--- src/rtl/acc32_pkg.sv ---
// acc32_pkg: shared definitions for the acc32 accumulator stage.
//   state_e     FSM state encoding (IDLE, ACCUM, HOLD)
//   DATA_W_DEF  default data / accumulator width
//   CNT_W_DEF   default burst-length / sample-counter width
// Optional feature macro used by this slice: ACC32_SAT_EN (see acc32_stage).
package acc32_pkg;

  localparam int DATA_W_DEF = 32;
  localparam int CNT_W_DEF  = 8;

  typedef enum logic [1:0] {
    IDLE  = 2'd0,
    ACCUM = 2'd1,
    HOLD  = 2'd2
  } state_e;

endpackage : acc32_pkg

--- src/rtl/acc32_if.sv ---
// acc32_if: stream and control bundle of the acc32 accumulator stage.
//   start, len                 burst request (len sampled with start)
//   in_valid, in_ready, in_data  sample input stream
//   out_valid, out_ready, out_data, out_ovf  result stream
//   busy                       stage is inside a burst (ACCUM or HOLD)
// Modports: master = the side driving bursts and consuming results,
//           slave  = the accumulator stage itself.
//
// Handshake rule for both streams: a word moves on a rising clk edge where
// valid and ready are both 1. The producer keeps valid and data stable until
// that edge; ready may be asserted independently of valid.
interface acc32_if
  import acc32_pkg::*;
#(
  parameter int DATA_W = DATA_W_DEF,
  parameter int CNT_W  = CNT_W_DEF
);

  logic              start;
  logic [CNT_W-1:0]  len;
  logic              in_valid;
  logic              in_ready;
  logic [DATA_W-1:0] in_data;
  logic              out_valid;
  logic              out_ready;
  logic [DATA_W-1:0] out_data;
  logic              out_ovf;
  logic              busy;

  modport master (
    output start, len, in_valid, in_data, out_ready,
    input  in_ready, out_valid, out_data, out_ovf, busy
  );

  modport slave (
    input  start, len, in_valid, in_data, out_ready,
    output in_ready, out_valid, out_data, out_ovf, busy
  );

endinterface : acc32_if

--- src/rtl/acc32_addc.sv ---
// acc32_addc: combinational unsigned adder with carry out.
//   a, b  in   DATA_W  operands
//   sum   out  DATA_W  low DATA_W bits of a + b
//   cout  out  1       carry out of bit DATA_W-1
module acc32_addc
  import acc32_pkg::*;
#(
  parameter int DATA_W = DATA_W_DEF
) (
  input  logic [DATA_W-1:0] a,
  input  logic [DATA_W-1:0] b,
  output logic [DATA_W-1:0] sum,
  output logic              cout
);

  assign {cout, sum} = {1'b0, a} + {1'b0, b};

endmodule : acc32_addc

--- src/rtl/acc32_stage.sv ---
// acc32_stage: accumulates a burst of len input words into a running total
// and presents the total plus a sticky carry-overflow flag on a result port
// until it is taken.
//   clk        in   1        rising-edge clock
//   rst        in   1        asynchronous reset, active-high
//   bus        slave modport of acc32_if (start/len, input stream,
//              result stream, busy)
//   dbg_state  out  state_e  current FSM state, for observation only
// Build option: ACC32_SAT_EN defined -> saturating unsigned accumulate
// (total pins at all ones once a carry occurs); undefined -> wrap-around.
// In both builds out_ovf records any carry during the burst.
module acc32_stage
  import acc32_pkg::*;
#(
  parameter int DATA_W = DATA_W_DEF,
  parameter int CNT_W  = CNT_W_DEF
) (
  input  logic   clk,
  input  logic   rst,
  acc32_if.slave bus,
  output state_e dbg_state
);

  state_e            state;
  state_e            state_nxt;
  logic [DATA_W-1:0] acc;
  logic [CNT_W-1:0]  cnt;
  logic              ovf;
  logic [DATA_W-1:0] out_data_q;
  logic              out_ovf_q;

  logic              accept;
  logic              last;
  logic [DATA_W-1:0] add_sum;
  logic              add_cout;
  logic [DATA_W-1:0] acc_nxt;
  logic              ovf_nxt;

  acc32_addc #(.DATA_W(DATA_W)) u_addc (
    .a    (acc),
    .b    (bus.in_data),
    .sum  (add_sum),
    .cout (add_cout)
  );

  assign accept = (state == ACCUM) && bus.in_valid;
  // cnt holds the number of samples still owed; len=0 loads 0, which wraps
  // through 2**CNT_W-1 so a full 2**CNT_W samples are taken.
  assign last   = accept && (cnt == CNT_W'(1));

`ifdef ACC32_SAT_EN
  // Once a carry occurs acc is all ones; any further add either carries
  // again or adds zero, so it stays saturated for the rest of the burst.
  assign acc_nxt = add_cout ? {DATA_W{1'b1}} : add_sum;
`else
  assign acc_nxt = add_sum;
`endif
  assign ovf_nxt = ovf | add_cout;

  always_comb begin
    state_nxt = state;
    case (state)
      IDLE:    if (bus.start)     state_nxt = ACCUM;
      ACCUM:   if (last)          state_nxt = HOLD;
      HOLD:    if (bus.out_ready) state_nxt = IDLE;
      default:                    state_nxt = IDLE;
    endcase
  end

  always_ff @(posedge clk or posedge rst) begin
    if (rst) begin
      state      <= IDLE;
      acc        <= '0;
      cnt        <= '0;
      ovf        <= 1'b0;
      out_data_q <= '0;
      out_ovf_q  <= 1'b0;
    end else begin
      state <= state_nxt;
      if ((state == IDLE) && bus.start) begin
        acc <= '0;
        ovf <= 1'b0;
        cnt <= bus.len;
      end else if (accept) begin
        acc <= acc_nxt;
        ovf <= ovf_nxt;
        cnt <= cnt - CNT_W'(1);
        // The result registers are separate from acc so the presented
        // total survives the next burst's clear and accumulation.
        if (last) begin
          out_data_q <= acc_nxt;
          out_ovf_q  <= ovf_nxt;
        end
      end
    end
  end

  assign bus.in_ready  = (state == ACCUM);
  assign bus.out_valid = (state == HOLD);
  assign bus.busy      = (state == ACCUM) || (state == HOLD);
  assign bus.out_data  = out_data_q;
  assign bus.out_ovf   = out_ovf_q;
  assign dbg_state     = state;

endmodule : acc32_stage

--- src/flat_wrapper.sv ---
// flat-port wrapper written by rule: the top's interface ports become plain ports
module acc32_stage_flat import acc32_pkg::*;
#(
  parameter int DATA_W = DATA_W_DEF,
  parameter int CNT_W  = CNT_W_DEF
)
  (clk, rst, dbg_state, bus_start, bus_len, bus_in_valid, bus_in_data, bus_out_ready, bus_in_ready, bus_out_valid, bus_out_data, bus_out_ovf, bus_busy);
  acc32_if #(.DATA_W(DATA_W), .CNT_W(CNT_W)) bus_i ();
  input  logic clk;
  input  logic rst;
  output state_e dbg_state;
  input wire logic [$bits(bus_i.start)-1:0] bus_start;
  input wire logic [$bits(bus_i.len)-1:0] bus_len;
  input wire logic [$bits(bus_i.in_valid)-1:0] bus_in_valid;
  input wire logic [$bits(bus_i.in_data)-1:0] bus_in_data;
  input wire logic [$bits(bus_i.out_ready)-1:0] bus_out_ready;
  output wire logic [$bits(bus_i.in_ready)-1:0] bus_in_ready;
  output wire logic [$bits(bus_i.out_valid)-1:0] bus_out_valid;
  output wire logic [$bits(bus_i.out_data)-1:0] bus_out_data;
  output wire logic [$bits(bus_i.out_ovf)-1:0] bus_out_ovf;
  output wire logic [$bits(bus_i.busy)-1:0] bus_busy;
  assign bus_i.start = bus_start;
  assign bus_i.len = bus_len;
  assign bus_i.in_valid = bus_in_valid;
  assign bus_i.in_data = bus_in_data;
  assign bus_i.out_ready = bus_out_ready;
  assign bus_in_ready = bus_i.in_ready;
  assign bus_out_valid = bus_i.out_valid;
  assign bus_out_data = bus_i.out_data;
  assign bus_out_ovf = bus_i.out_ovf;
  assign bus_busy = bus_i.busy;
  acc32_stage #(.DATA_W(DATA_W), .CNT_W(CNT_W)) u_core (.clk(clk), .rst(rst), .bus(bus_i), .dbg_state(dbg_state));
endmodule
--- config.mk ---
export PLATFORM = ihp-sg13g2
export DESIGN_NAME = acc32_stage_flat
export DESIGN_NICKNAME = d
export VERILOG_FILES = /design/src/rtl/acc32_pkg.sv /design/src/rtl/acc32_if.sv /design/src/rtl/acc32_addc.sv /design/src/rtl/acc32_stage.sv /design/src/flat_wrapper.sv
export SDC_FILE = /design/constraint.sdc
export NUM_CORES = 1
export LEC_CHECK = 0
export BUFFER_PORTS_ARGS = -buffer_cell sg13g2_buf_4
export CAP_MARGIN = 5
export CELL_PAD_IN_SITES_DETAIL_PLACEMENT = 1
export CELL_PAD_IN_SITES_GLOBAL_PLACEMENT = 2
export CORE_MARGIN = 20
export CORE_UTILIZATION = 41
export CTS_CLUSTER_SIZE = 8
export DETAILED_ROUTE_END_ITERATION = 16
export GPL_TIMING_DRIVEN = 1
export PLACE_DENSITY_LB_ADDON = 0.1
export SYNTH_ARGS = -nofsm -noshare
export SYNTH_HDL_FRONTEND = slang
export SYNTH_HIERARCHICAL = 1
export SYNTH_SLANG_ARGS = --single-unit
--- constraint.sdc ---
create_clock -name clk -period 6.25 [get_ports clk]
set_input_delay 0.9375 -clock clk [delete_from_list [all_inputs] [get_ports clk]]
set_output_delay 0.9375 -clock clk [all_outputs]
set_load 0.005 [all_outputs]
=== After elaboration in Yosys (flattened, before gate mapping) ===
Index checks and enable logic that the tools add are counted.

* Mux-type cells: 10
* Bitwise logic cells: 2
* $add $sub $neg: 2
* Reductions and logical operators: 8
* Eq/ne operators: 6

{| class="wikitable"
|+ Operators by type and width
! operator !! number
|-
| 32-bit 2-to-1 mux || 2
|-
| 32-bit by 32-bit adder with 33-bit output || 1
|-
| 8-bit 2-to-1 mux || 2
|-
| 8-bit by 1-bit equality test with 1-bit output, second input constant || 1
|-
| 8-bit by 1-bit subtractor with 8-bit output, second input constant || 1
|-
| 2-bit 2-to-1 mux || 3
|-
| 2-bit case mux with 3 select lines || 1
|-
| 3-bit AND reduction || 2
|-
| 2-bit != test, second input constant || 2
|-
| 1-bit logical AND || 3
|-
| 2-bit by 1-bit equality test with 1-bit output, second input constant || 1
|-
| 2-bit equality test, second input constant || 1
|-
| 2-bit logical NOT || 1
|-
| 1-bit 2-to-1 mux || 2
|-
| 2-bit by 1-bit != test with 1-bit output, second input constant || 1
|-
| 2-bit nonzero test || 1
|-
| 1-bit logical OR || 1
|-
| 1-bit inverter || 1
|-
| 1-bit OR || 1
|}

* Input port bits: 45
* Logic and storage cells: 34
* Output and inout port bits: 38
* Bits in registers: 76

=== Logic depth before layout (Yosys ltp) ===
Gate-level depths: netlist (run 1).

* Depth in word-level cells: 5
* Mapped depth: 15
* Depth with buffers taken out: 14

=== By module ===
The synthesis (run 1) kept the hierarchy.

{| class="wikitable"
|+ By module, submodules not included
! module !! area each (µm²) !! instances !! cells an instance !! seq. area each (µm²)
|-
| acc32_stage || 5802.3 || 1 || 279 || 3723.1
|-
| acc32_addc || 2618.0 || 1 || 247 || 0.0
|}

=== Worst setup path after synthesis (run 1) ===
OpenSTA, ideal clock, no wires.

* Path kind: input port to flip-flop
* Start point: input bus_in_data[3]
* End point: register u_core.out_data_q[31], in the netlist u_core/bus.out_data[31]
* Stages on the path: 13
* Arrival time: 2.660 ns
* Setup time: 0.122 ns
* Buffers on the path: 0
* Setup slack: 3.468 ns
* Data required time: 6.128 ns
* Cell sequence: xnor2_1 -> nor4_1 -> a221oi_1 -> and4_1 -> or4_1 -> and3_2 -> a221oi_1 -> a221oi_1 -> or3_1 -> a221oi_1 -> nor3_2 -> xnor2_1 -> mux2_1

* Cells in the longest elaborated chain, start to end: 1

{| class="wikitable"
|+ RTL lines
! element !! line !! RTL
|-
| start: declaration || flat_wrapper.sv:15 || <nowiki>input wire logic [$bits(bus_i.in_data)-1:0] bus_in_data;</nowiki>
|-
| 32-bit by 32-bit adder with 33-bit output || acc32_addc.sv:16 || <nowiki>assign {cout, sum} = {1'b0, a} + {1'b0, b};</nowiki>
|-
| named net u_core.acc_nxt[31] || acc32_stage.sv:36 || <nowiki>logic [DATA_W-1:0] acc_nxt;</nowiki>
|-
| end signal: assignment || acc32_stage.sv:91 || <nowiki>out_data_q <= acc_nxt;</nowiki>
|-
| end: declaration || acc32_stage.sv:29 || <nowiki>logic [DATA_W-1:0] out_data_q;</nowiki>
|}

The timed path passes the listed nets, and every way through them passes these cells.
A chain may end at the register's enable or synchronous reset.

=== Worst setup path after layout (run 1) ===
* Start point: input bus_in_data[3]
* End point: register u_core.acc[25]

* Cells in the longest elaborated chain, start to end: 3

{| class="wikitable"
|+ RTL lines
! element !! line !! RTL
|-
| 32-bit by 32-bit adder with 33-bit output || acc32_addc.sv:16 ||
|-
| named net u_core.acc_nxt[25] || acc32_stage.sv:36 ||
|-
| 32-bit 2-to-1 mux || acc32_stage.sv:84 || <nowiki>end else if (accept) begin</nowiki>
|-
| 32-bit 2-to-1 mux || acc32_stage.sv:80 || <nowiki>if ((state == IDLE) && bus.start) begin</nowiki>
|-
| end signal: assignment || acc32_stage.sv:85 || <nowiki>acc <= acc_nxt;</nowiki>
|-
| end: declaration || acc32_stage.sv:26 || <nowiki>logic [DATA_W-1:0] acc;</nowiki>
|}

The timed path passes the listed nets, and every way through them passes these cells. The select of a mux whose other input is x is not followed.

==> summary.md, run 1 <==
| Metric | Value |
|---|---|
| Setup bufs post-CTS | `0` |
| # DRC | `0` |
| Most frequent CP cell | `o21ai_1` |
| Drt initial violations | `238` |
| Critical Path Start Type | `input port` |
| Vert. Die Dim | `between 150 and 200 um` |
| DR WL Metal3 | `7.68 mm` |
| Vias in the first global route | `approximately 4300` |
| Number of port buffers | `between 80 and 90` |
| Post-synthesis cell count | `526` |
| Via count | `between 3000 and 4000` |
| Top Layer Used | `Metal4` |
| Starting density of the core | `42.1%` |
| Critical path start-end classification | `input port to flop` |
| Post-synthesis simple-gate area fraction | `~16%` |
| Critical-path maximum fanout | `5` |
| Number of diodes | `0` |
| Ranking of synthesized cells by area | `dfrbpq_1 (44%), mux2_1 (6.9%), o21ai_1 (6.8%)` |
| Tap cells | `0` |
| Number of distinct library cells after synthesis | `34` |
| Worst IR Drop VDD | `2.36 mV` |
| Crit path DAT | `between 3 and 4 ns` |
| Drt first pass iters | `4` |
| Seq/Total Area, Yosys | `44.2%` |
| Seq cells post-synth | `76` |
| CTS Root Cell | `buf_8` |
| Unrepaired setup endpoints after global routing | `no` |
| CP required | `6.42 ns` |
| PwrDens | `around 240 nW/um^2` |
| Worst skew pair latency | `roughly 0.30 ns` |
| YS warnings | `5` |
| # hold bufs at CTS | `0` |
| Overall Global Routing Usage | `under 10%` |
| Post-synthesis mux area share | `under 10%` |
| Area Overhead vs Synth | `22.7%` |
| Failing checks | `max-fanout violations` |
| Max-fanout violation count | `1` |
| Final hold vios | `0` |
| GPL Wtd Cong | `0.524` |
| Mapped Area | `approximately 8400 um^2` |
| Metal4 Wirelength | `about 90 um` |
| Actual slew at the worst max-slew pin | `a little over 0.4 ns` |
| CTS Sinks | `76` |
| # IOs | `slightly above 80` |
| Largest net degree at the start of global routing | `17` |
| Clock Path Buffers | `2` |
| LEAKAGE | `616 nW` |
| Post-synthesis compound-gate area fraction | `about 15%` |
| First-pass GRT wire length | `approximately 28 mm` |
| Status | `finished with violations` |
| Synth top area share | `between 40% and 50%` |
| Worst Setup End Kind | `flop` |
| Syn avg cell area | `~16 um^2` |
| Slew HR | `a little over four fifths` |
| Max cap viols | `0` |
| Combinational family with the most area after synthesis | `simple AND/OR/NAND/NOR gates` |
| Syn nets | `about 570` |
| # setup viols final | `0` |
| Initial antenna violation count | `0` |
| Post-synthesis xor/xnor area fraction | `10.9%` |
| Grt total ovfl | `0` |
| Total Power | `about 0.0024 W` |
| Hold WC Path Type | `flop to flop` |
| Area of the die | `around 34000 um^2` |
| Post-detailed-placement half-perimeter wirelength | `between 10 and 15 mm` |
| Antenna viol nets, final | `0` |
| Routed len/inst | `approximately 27 um` |
| Biggest area consumer among synthesized cells | `dfrbpq_1` |
| Final period utilization | `between 40% and 50%` |
| Die width | `~180 um` |
| Wl on Metal2 | `roughly 9.4 mm` |
| Slew Limit Fails | `0` |
| Slowest stage cell on the critical path | `a221oi_1` |
| Nets@finish | `about 690` |
| Max incr delay on CP | `between 0.3 and 0.4 ns` |
| Via/cell ratio | `5.96` |
| Clk slew on worst S/H paths | `0.03 ns` |
| Share of cells above drive strength 1 | `roughly 16%` |
| WP buf/inv | `2` |
| Post-layout min period | `a little under 3 ns` |
| Core area | `around 20000 um^2` |
| Drt total wl | `~17 mm` |
| H-tree levels | `4` |
| Synth Flop Type | `dfrbpq_1` |
| Num CTS Buffers | `17` |
| Row Count | `37` |
| Setup Skew | `about 0.012 ns` |
| CTS tree | `built` |
| Setup tns final | `0 ns` |
| Cts repair resizes | `0` |
| Max Clk Rate | `336 MHz` |
| Top delay family on crit path | `compound AO/OA/AOI/OAI gates` |
| Filler instances | `1342` |
| Crit path cell chain | `buf_4 > xnor2_1 > nor4_1 > a221oi_1 > and4_1 > or4_1 > nand3_1 > a21o_2 > o21ai_1 > nand3_1 > a21oi_2 > o21ai_1 > xnor2_1 > inv_1 > o21ai_1` |
==> stage by stage <==
step	utilization, %	setup slack (ns)	instance area (um^2)	hold WS (ns)	cells
finish	51.6	3.27	10300	0.293	642
global route	51.6	3.12	10300	0.320	642
CTS	51.6	3.30	10300	0.295	642
detailed placement	47.8	2.99	9560	0.287	621
global placement	47.8	3.12	9560	0.275	621
floorplan	-	3.47	8420	0.262	526
==> flip-flops by register name, indices dropped and copies added (netlist names) <==
register and count:
u_core/bus.out_data 32, u_core/cnt 8, u_core/dbg_state 2, u_core/ovf 1, u_core/bus.out_ovf 1, u_core/acc 32
==> kinds of logic (layout without fill, tap and decap cells) <==
logic type | Yosys count | in the layout
AO/OA/AOI/OAI | 125 | 125
multiplexers | 32 | 32
flip-flops | 76 | 76
AND/OR/NAND/NOR | 157 | 157
XOR/XNOR | 63 | 63
buffers and inverters | 73 | 189
==> worst paths after layout <==
path,end,slack (ns),cells after the start,startpoint
max,u_core/acc[25]$_DFFE_PP0P_,3.27,15,bus_in_data[3]
min,u_core/ovf$_DFFE_PP0P_,0.29,2,u_core/ovf$_DFFE_PP0P_
max reg2reg,u_core/acc[25]$_DFFE_PP0P_,3.74,14,u_core/acc[3]$_DFFE_PP0P_
min reg2reg,u_core/ovf$_DFFE_PP0P_,0.29,2,u_core/ovf$_DFFE_PP0P_
max in group asynchronous,u_core/acc[4]$_DFFE_PP0P_,4.30,6,rst
min in group asynchronous,u_core/bus.out_data[23]$_DFFE_PP0P_,0.89,2,rst
==> worst register-to-register path, delay by kind of cell, from the launching register on <==
kind            cells  stage delay (ns)
simple gates        5             0.79
compound gates      6             1.04
buf+inv             1             0.05
flops               1             0.22
xor+xnor            2             0.29
==> power breakdown <==
group	switching, W	internal, W
combinational	0.000416	0.000391
sequential	0.000122	0.000950
clock	0.000165	0.000385
==> cell type report <==
cell class / instances / area [um^2] / area share (%)
clock buffers: 17 / 749 / 7.25
clock inverters: 4 / 21.8 / 0.211
repair buffers: 110 / 1390 / 13.5
flip-flops and latches: 76 / 3720 / 36.0
multi-input cells: 377 / 4130 / 39.9
inverters: 58 / 316 / 3.06
==> metal layers <==
metal	up-vias	global-route usage, %
Metal2	1735	17.7
Metal5	-	0
Metal4	0	0
Metal3	28	11.4
Metal1	2062	-
==> layout by cell type, fill, tap and decap left out, types with 11 or more instances in the layout <==
cell and count:
o21ai_1 63, buf_1 28, a21o_1 16, a21oi_1 25, nor2_1 28, dfrbpq_1 76, mux2_1 32, nor3_1 11
nand2_1 63, inv_1 62, xnor2_1 38, buf_16 16, buf_4 82, xor2_1 25
==> synthesized netlist by cell type (3+ instances only) <==
cell      instances
nor2b_1           4
xnor2_1          38
nor4_1            5
xor2_1           25
nand3_1           7
a21o_1           16
and3_1            6
a221oi_1          9
or4_1             3
nor3_1           11
a22oi_1          10
buf_1             5
nand2b_1          7
and2_1            5
or2_1             8
nand2_1          63
buf_16            3
inv_1            58
and4_1            3
a21oi_1          25
nor2_1           28
or3_1             3
mux2_1           32
o21ai_1          63
buf_2             5
dfrbpq_1         76
Power figures use the tool's default switching activity.
==> inputs of run 2 (changes only) <==
CORE_UTILIZATION = 34   (was 41)
clock period = 2.4 ns   (was 6.25 ns; I/O delays follow)
==> run 2 against run 1 <==
The run still ends with max-fanout violations unresolved. Via count increased by 2.7%. Combinational power increased to 2.7 times the previous value. Sequential share of layout area decreased by 0.53 points. Final area increased by 1.6%. Cell count increased by 2.8%. Routed wire length increased by 3.4%. Worst hold slack got worse by 0.028 ns. Count of clock-buffer cells in the layout unchanged. Critical path type is now flop to flop.
==> summary.md, run 2 (synthesis gave the netlist of run 1 again) <==
| Metric | Value |
|---|---|
| Place WS | `-0.0774 ns` |
| Actual slew at the worst max-slew pin | `around 0.44 ns` |
| Critical Path Start Type | `flop` |
| Seq pwr share | `~44%` |
| Hold WC Path Type | `input port to flop` |
| Core area | `23700 um^2` |
| Max incr delay on CP | `between 0.2 and 0.25 ns` |
| Reg-to-Reg Start | `u_core/acc[3]$_DFFE_PP0P_` |
| H-tree levels | `4` |
| Slowest stage cell on the critical path | `or4_1` |
| Slew HR | `approximately 80%` |
| R2R cell count | `15` |
| Worst IR Drop VDD | `roughly 11 mV` |
| GPL Wtd Cong | `between 0.5 and 0.6` |
| Num CTS Buffers | `17` |
| Vert. Die Dim | `between 150 and 200 um` |
| Final period utilization | `between 90% and 100%` |
| Setup Skew | `0.00211 ns` |
| Failing checks | `max-fanout violations` |
| Number of port buffers | `approximately 80` |
| Setup crit end | `u_core/acc[31]$_DFFE_PP0P_` |
| Critical path start-end classification | `flop to flop` |
| Dpl cells | `between 600 and 700` |
| Routed len/inst | `approximately 27 um` |
| Part of the power in the clock network | `22.5%` |
| R2R setup slack | `between 0.2 and 0.25 ns` |
| Area Overhead vs Synth | `24.6%` |
| Post-detailed-placement half-perimeter wirelength | `roughly 14 mm` |
| Post-layout min period | `2.20 ns` |
| CTS tree | `built` |
| First-pass GRT wire length | `~28 mm` |
| Worst skew pair latency | `slightly below 0.3 ns` |
| Via count | `a little under 4000` |
| R2R Path End | `u_core/acc[31]$_DFFE_PP0P_` |
| Crit path cell chain | `xnor2_1 > nor4_2 > a221oi_1 > buf_2 > and4_1 > or4_1 > and3_2 > a221oi_1 > a221oi_1 > or3_1 > a221oi_1 > nor3_2 > xnor2_1 > inv_1 > o21ai_1` |
| # DRC | `0` |
| Critical Path Start | `u_core/acc[3]$_DFFE_PP0P_` |
| # hold bufs at CTS | `0` |
| Max cap viols | `0` |
| Comb pwr share | `between 30% and 40%` |
| CP required | `about 2.6 ns` |
| Max Clk Rate | `approximately 450 MHz` |
| PwrDens | `609 nW/um^2` |
| Commonest non-fill, non-tap cell in the layout | `buf_4` |
| Setup slack after layout | `around 0.20 ns` |
| Max-fanout violation count | `1` |
| Switch Pwr | `approximately 0.0018 W` |
| Slew Limit Fails | `0` |
| Crit path DAT | `2.36 ns` |
| Area of the die | `around 40000 um^2` |
| LEAKAGE | `between 800 and 900 nW` |
| Drt total wl | `around 18 mm` |
| Drt initial violations | `~160` |
| Row Count | `40` |
| Nets@finish | `703` |
| Tap cells | `0` |
| Largest net degree at the start of global routing | `17` |
| Vias in the first global route | `~4300` |
| Antenna viol nets, final | `0` |
| Clk slew on worst S/H paths | `roughly 0.030 ns` |
| Drt first pass iters | `4` |
| Final hold vios | `0` |
| Worst Setup End Kind | `flop` |
| Initial antenna violation count | `0` |
| Status | `finished with violations` |
| Critical-path maximum fanout | `5` |
| CTS Sinks | `between 70 and 80` |
| CTS Root Cell | `buf_8` |
| Via/cell ratio | `5.95` |
| Switching Fraction | `about 29%` |
| # IOs | `83` |
| Final Instance Count excl. Fillers | `660` |
| Pint | `approximately 0.0045 W` |
| Overall Global Routing Usage | `6.18%` |
| Most frequent CP cell | `a221oi_1` |
| # setup viols final | `0` |
| Grt total ovfl | `0` |
| Starting density of the core | `between 30% and 40%` |
| Clock Path Buffers | `2` |
| Most frequent cells in the layout | `buf_4 (82), dfrbpq_1 (74), nand2_1 (63), o21ai_1 (63), inv_1 (62)` |
| Die width | `197 um` |
| Share of cells above drive strength 1 | `17.3%` |
| Number of diodes | `0` |
==> run 2: power by group through the flow <==
| stage | Clock, W | Sequential (W) | Combinational (W) |
|---|---|---|---|
| floorplan | 0 | 0.00272 | 0.00147 |
| global placement | 0 | 0.00280 | 0.00211 |
| detailed placement | 0 | 0.00281 | 0.00215 |
| CTS | 0.00148 | 0.00280 | 0.00217 |
| global route | 0.00153 | 0.00285 | 0.00242 |
| finish | 0.00144 | 0.00279 | 0.00216 |
==> run 2: per-stage QoR <==
| stage | TNS (ns) | utilization (%) | power, W | area, um^2 | hold WS, ns |
|---|---|---|---|---|---|
| after floorplan | 0 | - | 0.00419 | 8420 | 0.262 |
| after global placement | 0 | 40.7 | 0.00491 | 9670 | 0.277 |
| after detailed placement | -0.355 | 40.7 | 0.00496 | 9670 | 0.293 |
| after CTS | 0 | 44.0 | 0.00645 | 10400 | 0.247 |
| after global routing | -0.00423 | 44.2 | 0.00680 | 10500 | 0.246 |
| final | 0 | 44.2 | 0.00639 | 10500 | 0.265 |
==> run 2: metal layers <==
metal	wire length (um)	vias up	part of all wire (%)	track usage [%]
Metal1	-	2100	-	-
Metal2	9280	1803	52	14.7
Metal3	8370	24	47	10.5
Metal4	88	0	0.50	0
Metal5	0	-	0	0
==> run 2: timing repair <==
action / CTS / global route
resized for setup: 0 / 6
setup buffers: 0 / 4
endpoints found under the hold margin: 0 / 0
endpoints found under the setup margin: 0 / 13
==> run 2: cell type report <==
class	instances	area (um^2)
sequential	76	3730
clock inverter	4	21.8
fill	1637	13200
timing repair buffer	128	1530
inverter	58	316
clock buffer	17	749
multi-input combinational	377	4150
==> run 2: worst min path at each step <==
stage	from	to	slack, ns	cells past startpoint
2_1_floorplan	u_core/acc[10]$_DFFE_PP0P_	u_core/acc[10]$_DFFE_PP0P_	0.26	2
3_3_place_gp	u_core/ovf$_DFFE_PP0P_	u_core/ovf$_DFFE_PP0P_	0.28	2
3_5_place_dp	u_core/ovf$_DFFE_PP0P_	u_core/ovf$_DFFE_PP0P_	0.29	2
4_1_cts	bus_len[4]	u_core/cnt[4]$_DFFE_PP0P_	0.25	3
5_1_grt	bus_len[5]	u_core/cnt[5]$_DFFE_PP0P_	0.25	3
6_report	bus_len[4]	u_core/cnt[4]$_DFFE_PP0P_	0.26	3
==> run 2: worst max-delay path: cells and delay by family (launching register included) <==
| kind | cells | cell delay (ns) |
|---|---|---|
| buf+inv | 2 | 0.17 |
| xor+xnor | 2 | 0.24 |
| flops | 1 | 0.20 |
| compound gates | 5 | 0.59 |
| simple gates | 6 | 0.86 |
